## config.mk

```make
export PLATFORM = asap7
export DESIGN_NAME = icache_dm_flat
export DESIGN_NICKNAME = d
export VERILOG_FILES = /design/src/rtl/cache_pkg.sv /design/src/rtl/icache_dm_if.sv /design/src/rtl/icache_dm_array.sv /design/src/rtl/icache_dm.sv /design/src/flat_wrapper.sv
export SDC_FILE = /design/constraint.sdc
export NUM_CORES = 1
export LEC_CHECK = 0
export BUFFER_PORTS_ARGS = -buffer_cell BUFx4_ASAP7_75t_R
export CAP_MARGIN = 20
export CORE_ASPECT_RATIO = 2
export CORE_UTILIZATION = 56
export CORNER = TC
export DETAILED_ROUTE_END_ITERATION = 6
export HOLD_SLACK_MARGIN = 5.0
export MAX_ROUTING_LAYER = M5
export PLACE_DENSITY = 0.79
export SETUP_SLACK_MARGIN = 10.0
export SYNTH_ARGS = -nofsm -noshare
export SYNTH_HDL_FRONTEND = slang
export SYNTH_SLANG_ARGS = --single-unit
```

## constraint.sdc

```tcl
# times in ps, capacitances in fF
create_clock -name clk -period 365 [get_ports clk]
set_input_delay 18.25 -clock clk [delete_from_list [all_inputs] [get_ports clk]]
set_output_delay 18.25 -clock clk [all_outputs]
set_load 2 [all_outputs]
```

## src/rtl/cache_pkg.sv

```systemverilog
// Shared geometry and FSM state encoding for the instruction cache.
// Blocks are 128 bits, made of four 32-bit instruction words.
package cache_pkg;
    localparam int BLOCK_W         = 128;
    localparam int WORD_W          = 32;
    localparam int WORDS_PER_BLOCK = 4;
    localparam int OFFSET_W        = 2;

    typedef enum logic [1:0] {
        IDLE  = 2'd0,
        FETCH = 2'd1,
        FILL  = 2'd2
    } state_t;
endpackage

```

## src/rtl/icache_dm_if.sv

```systemverilog
// Fetch-port and slow-memory signals of the instruction cache.
// The cache uses the slave modport; the core plus memory use master.
interface icache_dm_if
    import cache_pkg::*;
#(
    parameter int ADDR_W = 30
);
    logic                proc_read;
    logic [ADDR_W-1:0]   proc_addr;
    logic [WORD_W-1:0]   proc_rdata;
    logic                proc_stall;
    logic                flush;
    logic                mem_read;
    logic                mem_write;
    logic [ADDR_W-3:0]   mem_addr;
    logic [BLOCK_W-1:0]  mem_wdata;
    logic [BLOCK_W-1:0]  mem_rdata;
    logic                mem_ready;

    modport slave (
        input  proc_read, proc_addr, flush, mem_rdata, mem_ready,
        output proc_rdata, proc_stall, mem_read, mem_write, mem_addr, mem_wdata
    );

    modport master (
        output proc_read, proc_addr, flush, mem_rdata, mem_ready,
        input  proc_rdata, proc_stall, mem_read, mem_write, mem_addr, mem_wdata
    );
endinterface

```

## src/rtl/icache_dm_array.sv

```systemverilog
// Valid/tag/data storage: one combinational read port, one synchronous
// write port and a synchronous clear of every valid bit.
module icache_dm_array
    import cache_pkg::*;
#(
    parameter int NUM_BLOCKS = 8,
    parameter int IDX_W      = 3,
    parameter int TAG_W      = 25
) (
    input  logic               clk,
    input  logic               i_clr,
    input  logic [IDX_W-1:0]   i_rd_idx,
    output logic               o_rd_valid,
    output logic [TAG_W-1:0]   o_rd_tag,
    output logic [BLOCK_W-1:0] o_rd_data,
    input  logic               i_wr_en,
    input  logic [IDX_W-1:0]   i_wr_idx,
    input  logic [TAG_W-1:0]   i_wr_tag,
    input  logic [BLOCK_W-1:0] i_wr_data
);
    logic [NUM_BLOCKS-1:0] r_valid;
    logic [TAG_W-1:0]      r_tag  [NUM_BLOCKS];
    logic [BLOCK_W-1:0]    r_data [NUM_BLOCKS];

    // Clear wins over a same-edge write so a reset mid-refill leaves nothing valid.
    always_ff @(posedge clk) begin
        if (i_clr) begin
            r_valid <= '0;
        end else if (i_wr_en) begin
            r_valid[i_wr_idx] <= 1'b1;
        end
    end

    always_ff @(posedge clk) begin
        if (i_wr_en) begin
            r_tag[i_wr_idx]  <= i_wr_tag;
            r_data[i_wr_idx] <= i_wr_data;
        end
    end

    assign o_rd_valid = r_valid[i_rd_idx];
    assign o_rd_tag   = r_tag[i_rd_idx];
    assign o_rd_data  = r_data[i_rd_idx];
endmodule

```

## src/rtl/icache_dm.sv

```systemverilog
// Direct-mapped read-only instruction cache: hit compare, refill FSM and
// deferred flush handling around the icache_dm_array storage.
module icache_dm
    import cache_pkg::*;
#(
    parameter int NUM_BLOCKS = 8,
    parameter int ADDR_W     = 30
) (
    input  logic        clk,
    input  logic        rst,
    icache_dm_if.slave  bus
);
    localparam int IDX_W   = $clog2(NUM_BLOCKS);
    localparam int BADDR_W = ADDR_W - OFFSET_W;
    localparam int TAG_W   = BADDR_W - IDX_W;

    state_t               r_state;
    logic                 r_mem_read;
    logic [BADDR_W-1:0]   r_mem_addr;
    logic                 r_flush_pend;

    logic [IDX_W-1:0]     w_idx;
    logic [TAG_W-1:0]     w_tag;
    logic                 w_line_valid;
    logic [TAG_W-1:0]     w_line_tag;
    logic [BLOCK_W-1:0]   w_line_data;
    logic [WORD_W-1:0]    w_words [WORDS_PER_BLOCK];
    logic                 w_hit;
    logic                 w_miss;
    logic                 w_idle;
    logic                 w_clr;
    logic                 w_wr_en;

    assign w_idx  = bus.proc_addr[OFFSET_W +: IDX_W];
    assign w_tag  = bus.proc_addr[ADDR_W-1 -: TAG_W];
    assign w_hit  = bus.proc_read && w_line_valid && (w_line_tag == w_tag);
    assign w_miss = bus.proc_read && !w_hit;
    assign w_idle = (r_state == IDLE);

    // A flush seen in FETCH/FILL lands here only after the retried access is served.
    assign w_clr   = rst || (w_idle && (bus.flush || r_flush_pend));
    assign w_wr_en = (r_state == FETCH) && bus.mem_ready && !rst;

    icache_dm_array #(
        .NUM_BLOCKS (NUM_BLOCKS),
        .IDX_W      (IDX_W),
        .TAG_W      (TAG_W)
    ) u_array (
        .clk        (clk),
        .i_clr      (w_clr),
        .i_rd_idx   (w_idx),
        .o_rd_valid (w_line_valid),
        .o_rd_tag   (w_line_tag),
        .o_rd_data  (w_line_data),
        .i_wr_en    (w_wr_en),
        .i_wr_idx   (r_mem_addr[IDX_W-1:0]),
        .i_wr_tag   (r_mem_addr[BADDR_W-1 -: TAG_W]),
        .i_wr_data  (bus.mem_rdata)
    );

    for (genvar gi = 0; gi < WORDS_PER_BLOCK; gi++) begin : g_word
        assign w_words[gi] = w_line_data[WORD_W*gi +: WORD_W];
    end

    assign bus.proc_rdata = w_hit ? w_words[bus.proc_addr[OFFSET_W-1:0]] : '0;
    assign bus.proc_stall = !w_idle || w_miss;
    assign bus.mem_read   = r_mem_read;
    assign bus.mem_addr   = r_mem_addr;
    assign bus.mem_write  = 1'b0;
    assign bus.mem_wdata  = '0;

    always_ff @(posedge clk) begin
        if (rst) begin
            r_state      <= IDLE;
            r_mem_read   <= 1'b0;
            r_mem_addr   <= '0;
            r_flush_pend <= 1'b0;
        end else begin
            case (r_state)
                IDLE: begin
                    r_flush_pend <= 1'b0;
                    if (w_miss) begin
                        r_mem_addr <= bus.proc_addr[ADDR_W-1:OFFSET_W];
                        r_mem_read <= 1'b1;
                        r_state    <= FETCH;
                    end
                end
                FETCH: begin
                    if (bus.flush) begin
                        r_flush_pend <= 1'b1;
                    end
                    if (bus.mem_ready) begin
                        r_mem_read <= 1'b0;
                        r_state    <= FILL;
                    end
                end
                FILL: begin
                    if (bus.flush) begin
                        r_flush_pend <= 1'b1;
                    end
                    r_state <= IDLE;
                end
                default: begin
                    r_mem_read <= 1'b0;
                    r_state    <= IDLE;
                end
            endcase
        end
    end
endmodule

```

## src/flat_wrapper.sv

```systemverilog
// flat-port wrapper written by rule: the top's interface ports become plain ports
module icache_dm_flat import cache_pkg::*;
#(
    parameter int NUM_BLOCKS = 8,
    parameter int ADDR_W     = 30
)
  (clk, rst, bus_proc_read, bus_proc_addr, bus_flush, bus_mem_rdata, bus_mem_ready, bus_proc_rdata, bus_proc_stall, bus_mem_read, bus_mem_write, bus_mem_addr, bus_mem_wdata);
  icache_dm_if #(.ADDR_W(ADDR_W)) bus_i ();
  input  logic clk;
  input  logic rst;
  input wire logic [$bits(bus_i.proc_read)-1:0] bus_proc_read;
  input wire logic [$bits(bus_i.proc_addr)-1:0] bus_proc_addr;
  input wire logic [$bits(bus_i.flush)-1:0] bus_flush;
  input wire logic [$bits(bus_i.mem_rdata)-1:0] bus_mem_rdata;
  input wire logic [$bits(bus_i.mem_ready)-1:0] bus_mem_ready;
  output wire logic [$bits(bus_i.proc_rdata)-1:0] bus_proc_rdata;
  output wire logic [$bits(bus_i.proc_stall)-1:0] bus_proc_stall;
  output wire logic [$bits(bus_i.mem_read)-1:0] bus_mem_read;
  output wire logic [$bits(bus_i.mem_write)-1:0] bus_mem_write;
  output wire logic [$bits(bus_i.mem_addr)-1:0] bus_mem_addr;
  output wire logic [$bits(bus_i.mem_wdata)-1:0] bus_mem_wdata;
  assign bus_i.proc_read = bus_proc_read;
  assign bus_i.proc_addr = bus_proc_addr;
  assign bus_i.flush = bus_flush;
  assign bus_i.mem_rdata = bus_mem_rdata;
  assign bus_i.mem_ready = bus_mem_ready;
  assign bus_proc_rdata = bus_i.proc_rdata;
  assign bus_proc_stall = bus_i.proc_stall;
  assign bus_mem_read = bus_i.mem_read;
  assign bus_mem_write = bus_i.mem_write;
  assign bus_mem_addr = bus_i.mem_addr;
  assign bus_mem_wdata = bus_i.mem_wdata;
  icache_dm #(.NUM_BLOCKS(NUM_BLOCKS), .ADDR_W(ADDR_W)) u_core (.clk(clk), .rst(rst), .bus(bus_i));
endmodule
```

==> PnR_summary.wiki, run 1 <==
{| class="wikitable"
! Metric !! Value
|-
| Fraction of layout instances using a drive strength above 1 || 0.3652
|-
| I/O Pins || 354
|-
| Ant. Diodes || 0
|-
| Run status || finished with violations
|-
| Static leakage || 966.7 nW
|-
| Transition at the pin with the smallest max-transition slack || 325.5 ps
|-
| Category of the worst setup path capture point || output port
|-
| Register cell area after layout || 368.6 um2
|-
| Main flop type after synthesis || DFFHQNx1_ASAP7_75t_R
|-
| Yosys top cell by area || DFFHQNx1_ASAP7_75t_R
|-
| TritonCTS clock tree || done
|-
| Port Buffer Count || roughly 220
|-
| Netlist area before placement || 856.1 um2
|-
| Nature of the critical path startpoint || register
|-
| Instance count of the mapped netlist || about 6900
|-
| GRT Util Overall || 0.1960
|-
| Fillers || 7430
|-
| Largest fanout of any net on the critical path || 8
|-
| Post-route DRC violation count || 0
|-
| Final WL || 22180 um
|-
| Final critical delay including setup and external delays || 515.8 ps
|-
| Register bit count reported by yosys || between 1000 and 1500
|-
| Vert. Die Dim || ~57 um
|-
| Reg-to-reg endpoint || u_core.bus.mem_addr[27]
|-
| Max cap viols || 0
|-
| First-iteration detailed-routing DRC count || 1507
|-
| Area contributors post-synth || DFFHQNx1_ASAP7_75t_R (43%), AO21x1_ASAP7_75t_R (12%), OA211x2_ASAP7_75t_R (8.2%)
|-
| Part of the Yosys area used for sequential elements || 0.4305
|-
| Overall via count from detail_route || 64230
|-
| Critical Path RT || about 350 ps
|-
| Setup repair after global routing missed its margin || yes
|-
| Wire length of the first global-routing pass || about 33000 um
|-
| Maximum clock frequency || between 1.5 and 2 GHz
|-
| Die Footprint || roughly 1700 um2
|-
| Register-to-register setup slack || -96 ps
|-
| Total area of multi-input combinational cells || approximately 410 um2
|-
| Failing checks || slew limit, setup timing
|-
| Share of flip-flops with an asynchronous set or reset after synthesis || 0
|-
| Effective utilization at floorplan || 0.5633
|-
| Clock Sink Count || 1264
|-
| Overall power after layout || 11.62 mW
|-
| Core area || around 1500 um2
|-
| Hold violation total from the final report || 0
|-
| Placed wire-length estimate || 14380 um
|-
| Share of the synthesized area in the top cell type || 0.4305
|-
| Final setup TNS || -7564 ps
|-
| Clock-pin slew on the worst setup and hold paths || 23 ps
|-
| Normalized max-slew margin || -0.01707
|-
| Critical path destination || bus_proc_rdata[27]
|-
| DIE WIDTH || 29.65 um
|-
| Pins over their slew limit || 9
|-
| Number of H-tree branching levels || 2
|-
| Worst path arrival time || 498 ps
|-
| Post-detailed-route count of antenna-violating nets || 0
|-
| Final Wtd Congestion || 0.6506
|-
| CP startpoint || u_core.u_array.r_tag[1][5]
|-
| Min-delay worst type || primary input to register
|-
| Mean routed wirelength per cell || 2.662 um
|-
| Final net count || 7940
|-
| Total CTS buffers || 56
|-
| Library cell used as clock root buffer || BUFx16f_ASAP7_75t_R
|-
| Average footprint of a synthesized cell || between 0.1 and 0.15 um2
|-
| Area growth, synth to finish || 14.84%
|-
| Average via count per standard cell || 7.709
|-
| Pre-antenna DRT Iters || 5
|-
| FF-to-FF path depth || 12
|-
| Total number of yosys warnings || 1
|-
| Crit path kind || register to output port
|-
| Setup violators final || 64
|-
| Maximum buffer depth of the clock tree || 3
|-
| Number of global-route vias before repair || 58820
|-
| Start of the worst register-to-register path || u_core.u_array.r_tag[3][2]
|-
| Total congestion overflow after global routing || 0
|-
| Skew-Pair Late Insertion Delay || 101 ps
|-
| Number of core rows || 204
|-
| VDD IR max || ~7.1 mV
|-
| Power density over cell area || 11820 nW/um2
|-
| Final worst hold slack || 15.22 ps
|-
| PnR worst setup slack || -150.8 ps
|-
| Final setup skew || 14.82 ps
|-
| Pin count of the biggest net entering global routing || approximately 130
|-
| Netlist cell types || 34
|-
| Ratio of final minimum period to clock period || 1.413
|}
## worst min-delay path by stage
stage                                   from                            end  slack [ps]  depth (start not counted)
after floorplan           bus_mem_rdata[127]  u_core.u_array.r_data[4][127]          26                          1
after global placement     bus_mem_rdata[97]   u_core.u_array.r_data[1][97]          57                          2
after detailed placement   bus_mem_rdata[64]   u_core.u_array.r_data[1][64]          58                          2
after CTS                  bus_mem_rdata[52]   u_core.u_array.r_data[5][52]           5                          5
after global routing       bus_mem_rdata[52]   u_core.u_array.r_data[5][52]          10                          5
final                      bus_mem_rdata[69]   u_core.u_array.r_data[5][69]          15                          5
## cells by family after synthesis
logic type                count (synthesis)  share of synthesized area
other                                     1                 0.00005109
buffers and inverters                  1268                    0.08919
and+or+nand+nor                        2249                     0.2310
xor gates and xnor gates                 13                   0.002435
DFF                                    1264                     0.4305
AOI/OAI and AO/OA                      2135                     0.2468
## synthesized netlist by cell type, drive strengths merged (43+ instances only)
cell    instances
AND2          525
DFFHQN       1264
OA211         603
BUF           679
AO21         1222
NAND2         749
OA21          216
AND3           76
INV           589
OAI21          43
OR3           247
NOR2          611
## worst max-delay path, stage by stage, from the launching register on
cell and delay [ps]:
DFFHQNx1_ASAP7_75t_R 63, NAND2x1_ASAP7_75t_R 12, AO33x2_ASAP7_75t_R 42, AOI211x1_ASAP7_75t_R 27
XNOR2x2_ASAP7_75t_R 42, OR4x1_ASAP7_75t_R 37, OR5x1_ASAP7_75t_R 53, NOR3x2_ASAP7_75t_R 33
BUFx6f_ASAP7_75t_R 32, AND3x1_ASAP7_75t_R 29, BUFx4f_ASAP7_75t_R 20
## per-layer routing
| layer | vias to the layer above | wire, um | GRT usage |
|---|---|---|---|
| M5 | 0 | 793 | 0.03601 |
| M1 | 24330 | - | - |
| M3 | 4549 | 11830 | 0.3470 |
| M4 | 408 | 2529 | 0.02757 |
| M2 | 34950 | 7028 | 0.3137 |
| M6 | 0 | 0 | - |
| M7 | - | 0 | - |
## flip-flops by register name (all words and copies together), names as in the netlist
name,count
u_core.u_array.r_valid,8
u_core.r_flush_pend,1
u_core.bus.mem_read,1
u_core.r_state,2
u_core.u_array.r_data,1024
u_core.u_array.r_tag,200
u_core.bus.mem_addr,28
## report_power, final
part / switching [mW] / leakage (nW) / internal [mW]
Combinational: 1.10 / 637 / 1.46
Clock: 1.43 / 50.0 / 1.85
Sequential: 0.423 / 279 / 5.36
Total: 2.95 / 967 / 8.67
## area by class of cell
class,instances,area share
multi-input cells,4397,0.4195
flip-flops and latches,1264,0.3749
repair buffers,1340,0.1258
clock buffers,85,0.03037
inverters,589,0.02635
well taps,511,0.01516
tie cells,129,0.005739
clock inverters,17,0.002180
## through the flow
| step | setup WS (ps) | instances | utilization | area [um2] |
|---|---|---|---|---|
| finish | -150.8 | 8332 | 0.6469 | 983.2 |
| global route | -164.8 | 8332 | 0.6469 | 983.2 |
| CTS | -160.1 | 8306 | 0.6426 | 976.6 |
| detailed placement | -84.99 | 7511 | 0.5879 | 893.5 |
| global placement | -78.91 | 7511 | 0.5879 | 893.5 |
| floorplan | -41.02 | 7058 | - | 863.1 |
## timing repair
action                      CTS  global route
gates resized for setup      14           117
setup endpoints to repair   159           315
pin swaps                     6            32
hold buffers                686             0
cloned                        4             9
hold endpoints to repair   1063             0
setup buffers                 3            17
## placed cells by master, fill, tap and decap left out, types with 5 or more instances in the layout
master                   n
OA21x2_ASAP7_75t_R     216
NAND2x1_ASAP7_75t_R    747
BUFx4f_ASAP7_75t_R      45
XOR2x2_ASAP7_75t_R       9
OR4x1_ASAP7_75t_R       16
OA211x2_ASAP7_75t_R    603
AO33x2_ASAP7_75t_R      23
AND3x1_ASAP7_75t_R      71
BUFx3_ASAP7_75t_R      283
AOI21x1_ASAP7_75t_R     20
NOR3x1_ASAP7_75t_R       6
OAI21x1_ASAP7_75t_R     43
BUFx16f_ASAP7_75t_R      5
BUFx4_ASAP7_75t_R      190
BUFx2_ASAP7_75t_R      686
INVx3_ASAP7_75t_R        9
BUFx12f_ASAP7_75t_R     13
BUFx6f_ASAP7_75t_R     108
NOR2x2_ASAP7_75t_R       8
BUFx24_ASAP7_75t_R      60
DFFHQNx1_ASAP7_75t_R  1264
OR2x2_ASAP7_75t_R       11
BUFx10_ASAP7_75t_R      31
AO21x1_ASAP7_75t_R    1222
AND2x2_ASAP7_75t_R     522
NOR2x1_ASAP7_75t_R     603
OR3x1_ASAP7_75t_R      247
INVx1_ASAP7_75t_R      585
TIELOx1_ASAP7_75t_R    129
No activity file was read; power rests on OpenSTA's default activity.
==> run 2, diff against run 1 <==
Settings changed: SETUP_SLACK_MARGIN 10.0 to 5.0.
==> run 2 against run 1 <==
Net effect:
- the run still ends with slew limit, setup timing unresolved
- cell area down 0.20%
- non-clock buffer count down 3
- combinational power about the same
- register-to-register slack barely moved
- global-route usage barely moved
- critical path type unchanged
- critical endpoint unchanged
==> PnR_summary.wiki, run 2 (synthesis results as in run 1) <==
{| class="wikitable"
! Metric !! Value
|-
| GRT Util Overall || 0.1960
|-
| Placed wire-length estimate || approximately 14000 um
|-
| Pre-antenna DRT Iters || 4
|-
| Maximum buffer depth of the clock tree || 3
|-
| Hold violation total from the final report || 0
|-
| Effective utilization at floorplan || 0.5633
|-
| Run status || finished with violations
|-
| Nature of the critical path startpoint || register
|-
| Max cap viols || 0
|-
| Die Footprint || 1699 um2
|-
| Static leakage || 960.5 nW
|-
| Number of core rows || 204
|-
| Failing checks || slew limit, setup timing
|-
| Fillers || 7436
|-
| Most common cell after layout, fill and taps aside || DFFHQNx1_ASAP7_75t_R
|-
| Category of the worst setup path capture point || output port
|-
| Ratio of final minimum period to clock period || 1.419
|-
| Maximum clock frequency || between 1.5 and 2 GHz
|-
| Slowest Stage Delay on Critical Path || 67 ps
|-
| Vert. Die Dim || 57.29 um
|-
| Final setup TNS || -7555 ps
|-
| Biggest register || u_core.u_array.r_data
|-
| Setup repair after global routing missed its margin || yes
|-
| I/O Pins || 354
|-
| Pin count of the biggest net entering global routing || 134
|-
| Clock Sink Count || about 1300
|-
| Number of global-route vias before repair || between 50000 and 60000
|-
| Min-delay worst type || primary input to register
|-
| Skew-Pair Late Insertion Delay || approximately 100 ps
|-
| Ant. Diodes || 0
|-
| First-iteration detailed-routing DRC count || roughly 1600
|-
| Average via count per standard cell || 7.743
|-
| Worst path arrival time || 500 ps
|-
| Critical Path RT || 347 ps
|-
| Post-route DRC violation count || 0
|-
| Port Buffer Count || 224
|-
| Total CTS buffers || 56
|-
| Wire length of the first global-routing pass || 32670 um
|-
| Register cell area after layout || around 370 um2
|-
| Fraction of layout instances using a drive strength above 1 || 0.3643
|-
| Final critical delay including setup and external delays || 517.9 ps
|-
| Clock-pin slew on the worst setup and hold paths || 23 ps
|-
| Largest fanout of any net on the critical path || 8
|-
| Total congestion overflow after global routing || 0
|-
| Overall via count from detail_route || 64490
|-
| Transition at the pin with the smallest max-transition slack || 415.5 ps
|-
| Final worst hold slack || 14.90 ps
|-
| Crit path kind || register to output port
|-
| Power density over cell area || roughly 12000 nW/um2
|-
| Final net count || 7937
|-
| Setup violators final || 63
|-
| Number of H-tree branching levels || 2
|-
| Pins over their slew limit || 69
|-
| Final WL || 22160 um
|-
| Library cell used as clock root buffer || BUFx16f_ASAP7_75t_R
|-
| Top cell family by delay on the critical path || simple AND/OR/NAND/NOR gates
|-
| TritonCTS clock tree || done
|-
| Slowest stage cell on the critical path || DFFHQNx1_ASAP7_75t_R
|-
| Max reg flops || between 1000 and 1500
|-
| Final setup skew || 14.07 ps
|-
| VDD IR max || a little over 7 mV
|-
| Total area of multi-input combinational cells || just over 400 um2
|-
| Core area || 1520 um2
|-
| Critical path, cell by cell || NAND2x1 > OA211x2 > AOI211x1 > XNOR2x2 > OR4x1 > OR5x1 > NOR3x2 > BUFx6f > AND3x1 > BUFx4f
|-
| Worst path buffer plus inverter count || 2
|-
| PnR worst setup slack || -152.9 ps
|-
| DIE WIDTH || 29.65 um
|-
| Normalized max-slew margin || -0.2983
|-
| Most frequent cells in the layout || DFFHQNx1_ASAP7_75t_R (1264), AO21x1_ASAP7_75t_R (1222), NAND2x1_ASAP7_75t_R (748)
|-
| Final Wtd Congestion || about 0.65
|-
| Post-detailed-route count of antenna-violating nets || 0
|-
| Mean routed wirelength per cell || 2.661 um
|-
| Area growth, synth to finish || 14.61%
|}
## run 2: what timing repair did
action                     4_1_cts  5_1_grt
resized for setup               14       76
pin swaps                        6       20
setup endpoints to repair       77      178
hold buffers                   691        0
setup buffers                    3       11
cloned                           4        7
hold endpoints to repair      1063        0
## run 2: per-stage QoR
stage            util  worst slack (ps)  power [mW]  instances  instance area, um2
2_1_floorplan       -            -41.02       7.808       7058               863.1
3_3_place_gp   0.5879            -78.91       8.255       7511               893.5
3_5_place_dp   0.5879            -84.99       8.290       7511               893.5
4_1_cts        0.6428            -160.1       11.59       8311               977.0
5_1_grt        0.6456            -165.5       11.85       8329               981.2
6_report       0.6456            -152.9       11.63       8329               981.2
## run 2: worst min-delay path: cells and delay by family
kind,cells,cell delay (ps)
AOI/OAI and AO/OA,1,24
buffers and inverters,4,86
## run 2: report_power, final
group	switching (mW)	leakage [nW]	internal (mW)
logic	1.10	631	1.47
registers	0.423	279	5.36
clock network	1.43	50.0	1.85
## run 2: per-layer routing
metal  track usage  vias to the layer above  wire, um
M7               -                        -         0
M3          0.3478                     4465     11860
M4         0.02683                      429      2430
M2          0.3143                    35280      7080
M5         0.03475                        0       788
M6               -                        0         0
M1               -                    24320         -
## run 2: area by class of cell
type / instances / area share
multi-input cells: 4397 / 0.4200
flip-flops and latches: 1264 / 0.3756
repair buffers: 1337 / 0.1244
clock buffers: 85 / 0.03043
inverters: 589 / 0.02640
well taps: 511 / 0.01519
tie cells: 129 / 0.005750
clock inverters: 17 / 0.002184
## run 2: path summary, 6_finish.rpt
check	startpoint	endpoint	slack, ps	depth (start not counted)
worst max-delay path	u_core.u_array.r_tag[7][5]	bus_proc_rdata[27]	-153	10
worst max register to register	u_core.u_array.r_tag[2][1]	u_core.bus.mem_addr[0]	-95	12
worst min register to register	u_core.bus.mem_addr[8]	u_core.u_array.r_tag[5][5]	63	2
worst min-delay path	bus_mem_rdata[103]	u_core.u_array.r_data[3][103]	15	5
==> run 3, diff against run 2 <==
==> constraint.sdc (replaced) <==
# times in ps, capacitances in fF
create_clock -name clk -period 365 [get_ports clk]
set_input_delay 18.25 -clock clk [delete_from_list [all_inputs] [get_ports clk]]
set_output_delay 18.25 -clock clk [all_outputs]
set_load 10 [all_outputs]
==> run 3 against run 2 <==
Net effect:
- the run ends with setup timing unresolved
- via count is 0.30% lower
- cell area rose by 1.3%
- sequential share of layout area fell by 0.47 points
- critical path depth is 2 higher
- cell count hardly changed
- power is 2.7% higher
- sequential power hardly changed
- die area is the same
- maximum frequency shrank 2.9%
- clock skew decreased by 0.21 ps
==> PnR_summary.wiki, run 3 (synthesis results as in run 1) <==
{| class="wikitable"
! Metric !! Value
|-
| Final Wtd Congestion || 0.6642
|-
| Overall via count from detail_route || 64300
|-
| TritonCTS clock tree || done
|-
| Number of global-route vias before repair || 59180
|-
| Setup violators final || between 100 and 150
|-
| Instance area after placement || about 900 um2
|-
| Clock-pin slew on the worst setup and hold paths || approximately 20 ps
|-
| Start of the worst register-to-register path || u_core.u_array.r_tag[7][3]
|-
| Fin area || 993.6 um2
|-
| Ratio of final minimum period to clock period || 1.461
|-
| Max reg flops || 1024
|-
| Crit path kind || register to output port
|-
| Average via count per standard cell || 7.713
|-
| Post-layout util || 0.6537
|-
| Total CTS buffers || 57
|-
| Switching Fraction || 0.2606
|-
| Clock Sink Count || 1264
|-
| Number of core rows || 204
|-
| Max cap viols || 0
|-
| Mean routed wirelength per cell || 2.678 um
|-
| HP Start || bus_mem_rdata[53]
|-
| Pins over their slew limit || 0
|-
| Critical Path RT || 347 ps
|-
| Post-route DRC violation count || 0
|-
| Number of cells on the worst hold path || 5
|-
| Total area of multi-input combinational cells || 414.9 um2
|-
| Ant. Diodes || 0
|-
| Normalized max-slew margin || 0.09895
|-
| Min-delay worst type || primary input to register
|-
| Port Buffer Count || 224
|-
| Most common cell after layout, fill and taps aside || DFFHQNx1_ASAP7_75t_R
|-
| Final critical delay including setup and external delays || 533.3 ps
|-
| Internal Dissipation || 8.829 mW
|-
| Amount of wire on M4 after detailed routing || 2442 um
|-
| Static leakage || 988.4 nW
|-
| Pin count of the biggest net entering global routing || between 150 and 200
|-
| Effective utilization at floorplan || 0.5633
|-
| Switch Pwr || 3.111 mW
|-
| DIE WIDTH || 29.65 um
|-
| Nature of the critical path startpoint || register
|-
| M2 Wirelength || around 6900 um
|-
| Pre-antenna DRT Iters || 6
|-
| Hold violation total from the final report || 0
|-
| Skew-Pair Late Insertion Delay || around 100 ps
|-
| FF-to-FF path depth || 11
|-
| VDD IR max || 5.845 mV
|-
| GRT Util Overall || 0.1986
|-
| Largest fanout of any net on the critical path || 9
|-
| Area growth, synth to finish || 16.06%
|-
| WHS Endpoint || u_core.u_array.r_data[3][53]
|-
| Placed Cells || 7553
|-
| Setup repair after global routing missed its margin || yes
|-
| Transition at the pin with the smallest max-transition slack || approximately 290 ps
|-
| Core area || 1520 um2
|-
| Run status || finished with violations
|-
| Final net count || ~7900
|-
| Worst path arrival time || 515 ps
|-
| PnR worst setup slack || -168.3 ps
|-
| Post-detailed-route count of antenna-violating nets || 0
|-
| Count of placed standard cells in the final layout, fillers left out || 8336
|-
| Power density over cell area || about 12000 nW/um2
|-
| I/O Pins || 354
|-
| Category of the worst setup path capture point || output port
|-
| Library cell used as clock root buffer || BUFx16f_ASAP7_75t_R
|-
| Gate power share || 0.221
|-
| Final setup TNS || -8433 ps
|-
| Register-to-register setup slack || -91 ps
|-
| Register cell area after layout || 368.6 um2
|-
| Number of H-tree branching levels || 2
|-
| Reg-to-reg endpoint || u_core.bus.mem_addr[12]
|-
| Placed wire-length estimate || 14640 um
|-
| Part of the power in registers || 0.485
|-
| Maximum clock frequency || 1.875 GHz
|-
| Fraction of layout instances using a drive strength above 1 || 0.3681
|-
| Wire length of the first global-routing pass || 33030 um
|-
| Biggest register || u_core.u_array.r_data
|-
| Fillers || 7312
|-
| Vert. Die Dim || 57.29 um
|-
| M3 wire length || between 10000 and 15000 um
|-
| Maximum buffer depth of the clock tree || 3
|-
| Final WL || 22320 um
|-
| Final setup skew || about 14 ps
|-
| Clock power share || 0.295
|-
| Total congestion overflow after global routing || 0
|-
| Failing checks || setup timing
|-
| Most frequent cells in the layout || DFFHQNx1_ASAP7_75t_R (1264), AO21x1_ASAP7_75t_R (1221), NAND2x1_ASAP7_75t_R (748)
|-
| First-iteration detailed-routing DRC count || between 1500 and 2000
|-
| Die Footprint || about 1700 um2
|}
run 3: changes by cell type in the layout (fill, tap and decap cells not counted), sizes merged:
cell     change
CKINVDC      +3
INV          +4
run 3: layer usage:
| metal | share of wire | track usage | vias to the layer above |
|---|---|---|---|
| M6 | 0 | - | 0 |
| M2 | 0.31 | 0.3132 | 35040 |
| M1 | - | - | 24330 |
| M7 | 0 | - | - |
| M3 | 0.54 | 0.3540 | 4493 |
| M4 | 0.11 | 0.02594 | 431 |
| M5 | 0.040 | 0.04041 | 0 |
run 3: power by group through the flow:
stage	Combinational (mW)	Clock (mW)	Sequential [mW]
after floorplan	2.02	0	5.89
after detailed placement	2.44	0	5.94
final	2.63	3.52	5.79
after CTS	2.60	3.51	5.79
after global placement	2.41	0	5.93
after global routing	2.74	3.62	5.81
run 3: area by class of cell:
cell class              count  area share
tie cells                 129    0.005679
clock buffers              82     0.03231
multi-input cells        4397      0.4176
repair buffers           1340      0.1287
well taps                 511     0.01500
flip-flops and latches   1264      0.3710
clock inverters            24    0.003668
inverters                 589     0.02609
run 3: how the worst max path moves through the flow:
stage                                   to  cells past startpoint                   startpoint
CTS                     bus_proc_rdata[26]                     12  u_core.u_array.r_tag[7][12]
floorplan           u_core.bus.mem_addr[2]                     10   u_core.u_array.r_tag[3][3]
global route            bus_proc_rdata[18]                     12  u_core.u_array.r_tag[7][12]
global placement        bus_proc_rdata[21]                     13             bus_proc_addr[4]
finish                  bus_proc_rdata[25]                     12  u_core.u_array.r_tag[7][12]
detailed placement      bus_proc_rdata[25]                     13             bus_proc_addr[4]
run 3: critical path, stage by stage, from the launching register on:
cell,delay [ps]
DFFHQNx1_ASAP7_75t_R,65
NAND2x1_ASAP7_75t_R,12
OA211x2_ASAP7_75t_R,36
OR3x1_ASAP7_75t_R,30
OA21x2_ASAP7_75t_R,20
XOR2x2_ASAP7_75t_R,32
OR4x1_ASAP7_75t_R,37
OR5x1_ASAP7_75t_R,47
NOR3x1_ASAP7_75t_R,16
BUFx6f_ASAP7_75t_R,24
BUFx12f_ASAP7_75t_R,28
AND3x4_ASAP7_75t_R,28
BUFx12f_ASAP7_75t_R,21
run 3: what timing repair did:
item / in CTS / in global routing
resized for setup: 96 / 36
setup buffers: 1 / 9
hold buffers: 664 / 0
pin swaps: 3 / 12
setup endpoints to repair: 209 / 147
hold endpoints to repair: 1059 / 0
cloned: 2 / 2
run 3: through the flow:
| step | hold slack, ps | power [mW] | worst slack [ps] |
|---|---|---|---|
| finish | 15.05 | 11.94 | -168.3 |
| CTS | 5.306 | 11.91 | -179.3 |
| global placement | 53.79 | 8.347 | -98.06 |
| detailed placement | 54.19 | 8.384 | -98.64 |
| global route | 8.572 | 12.17 | -184.9 |
| floorplan | 26.45 | 7.909 | -41.02 |
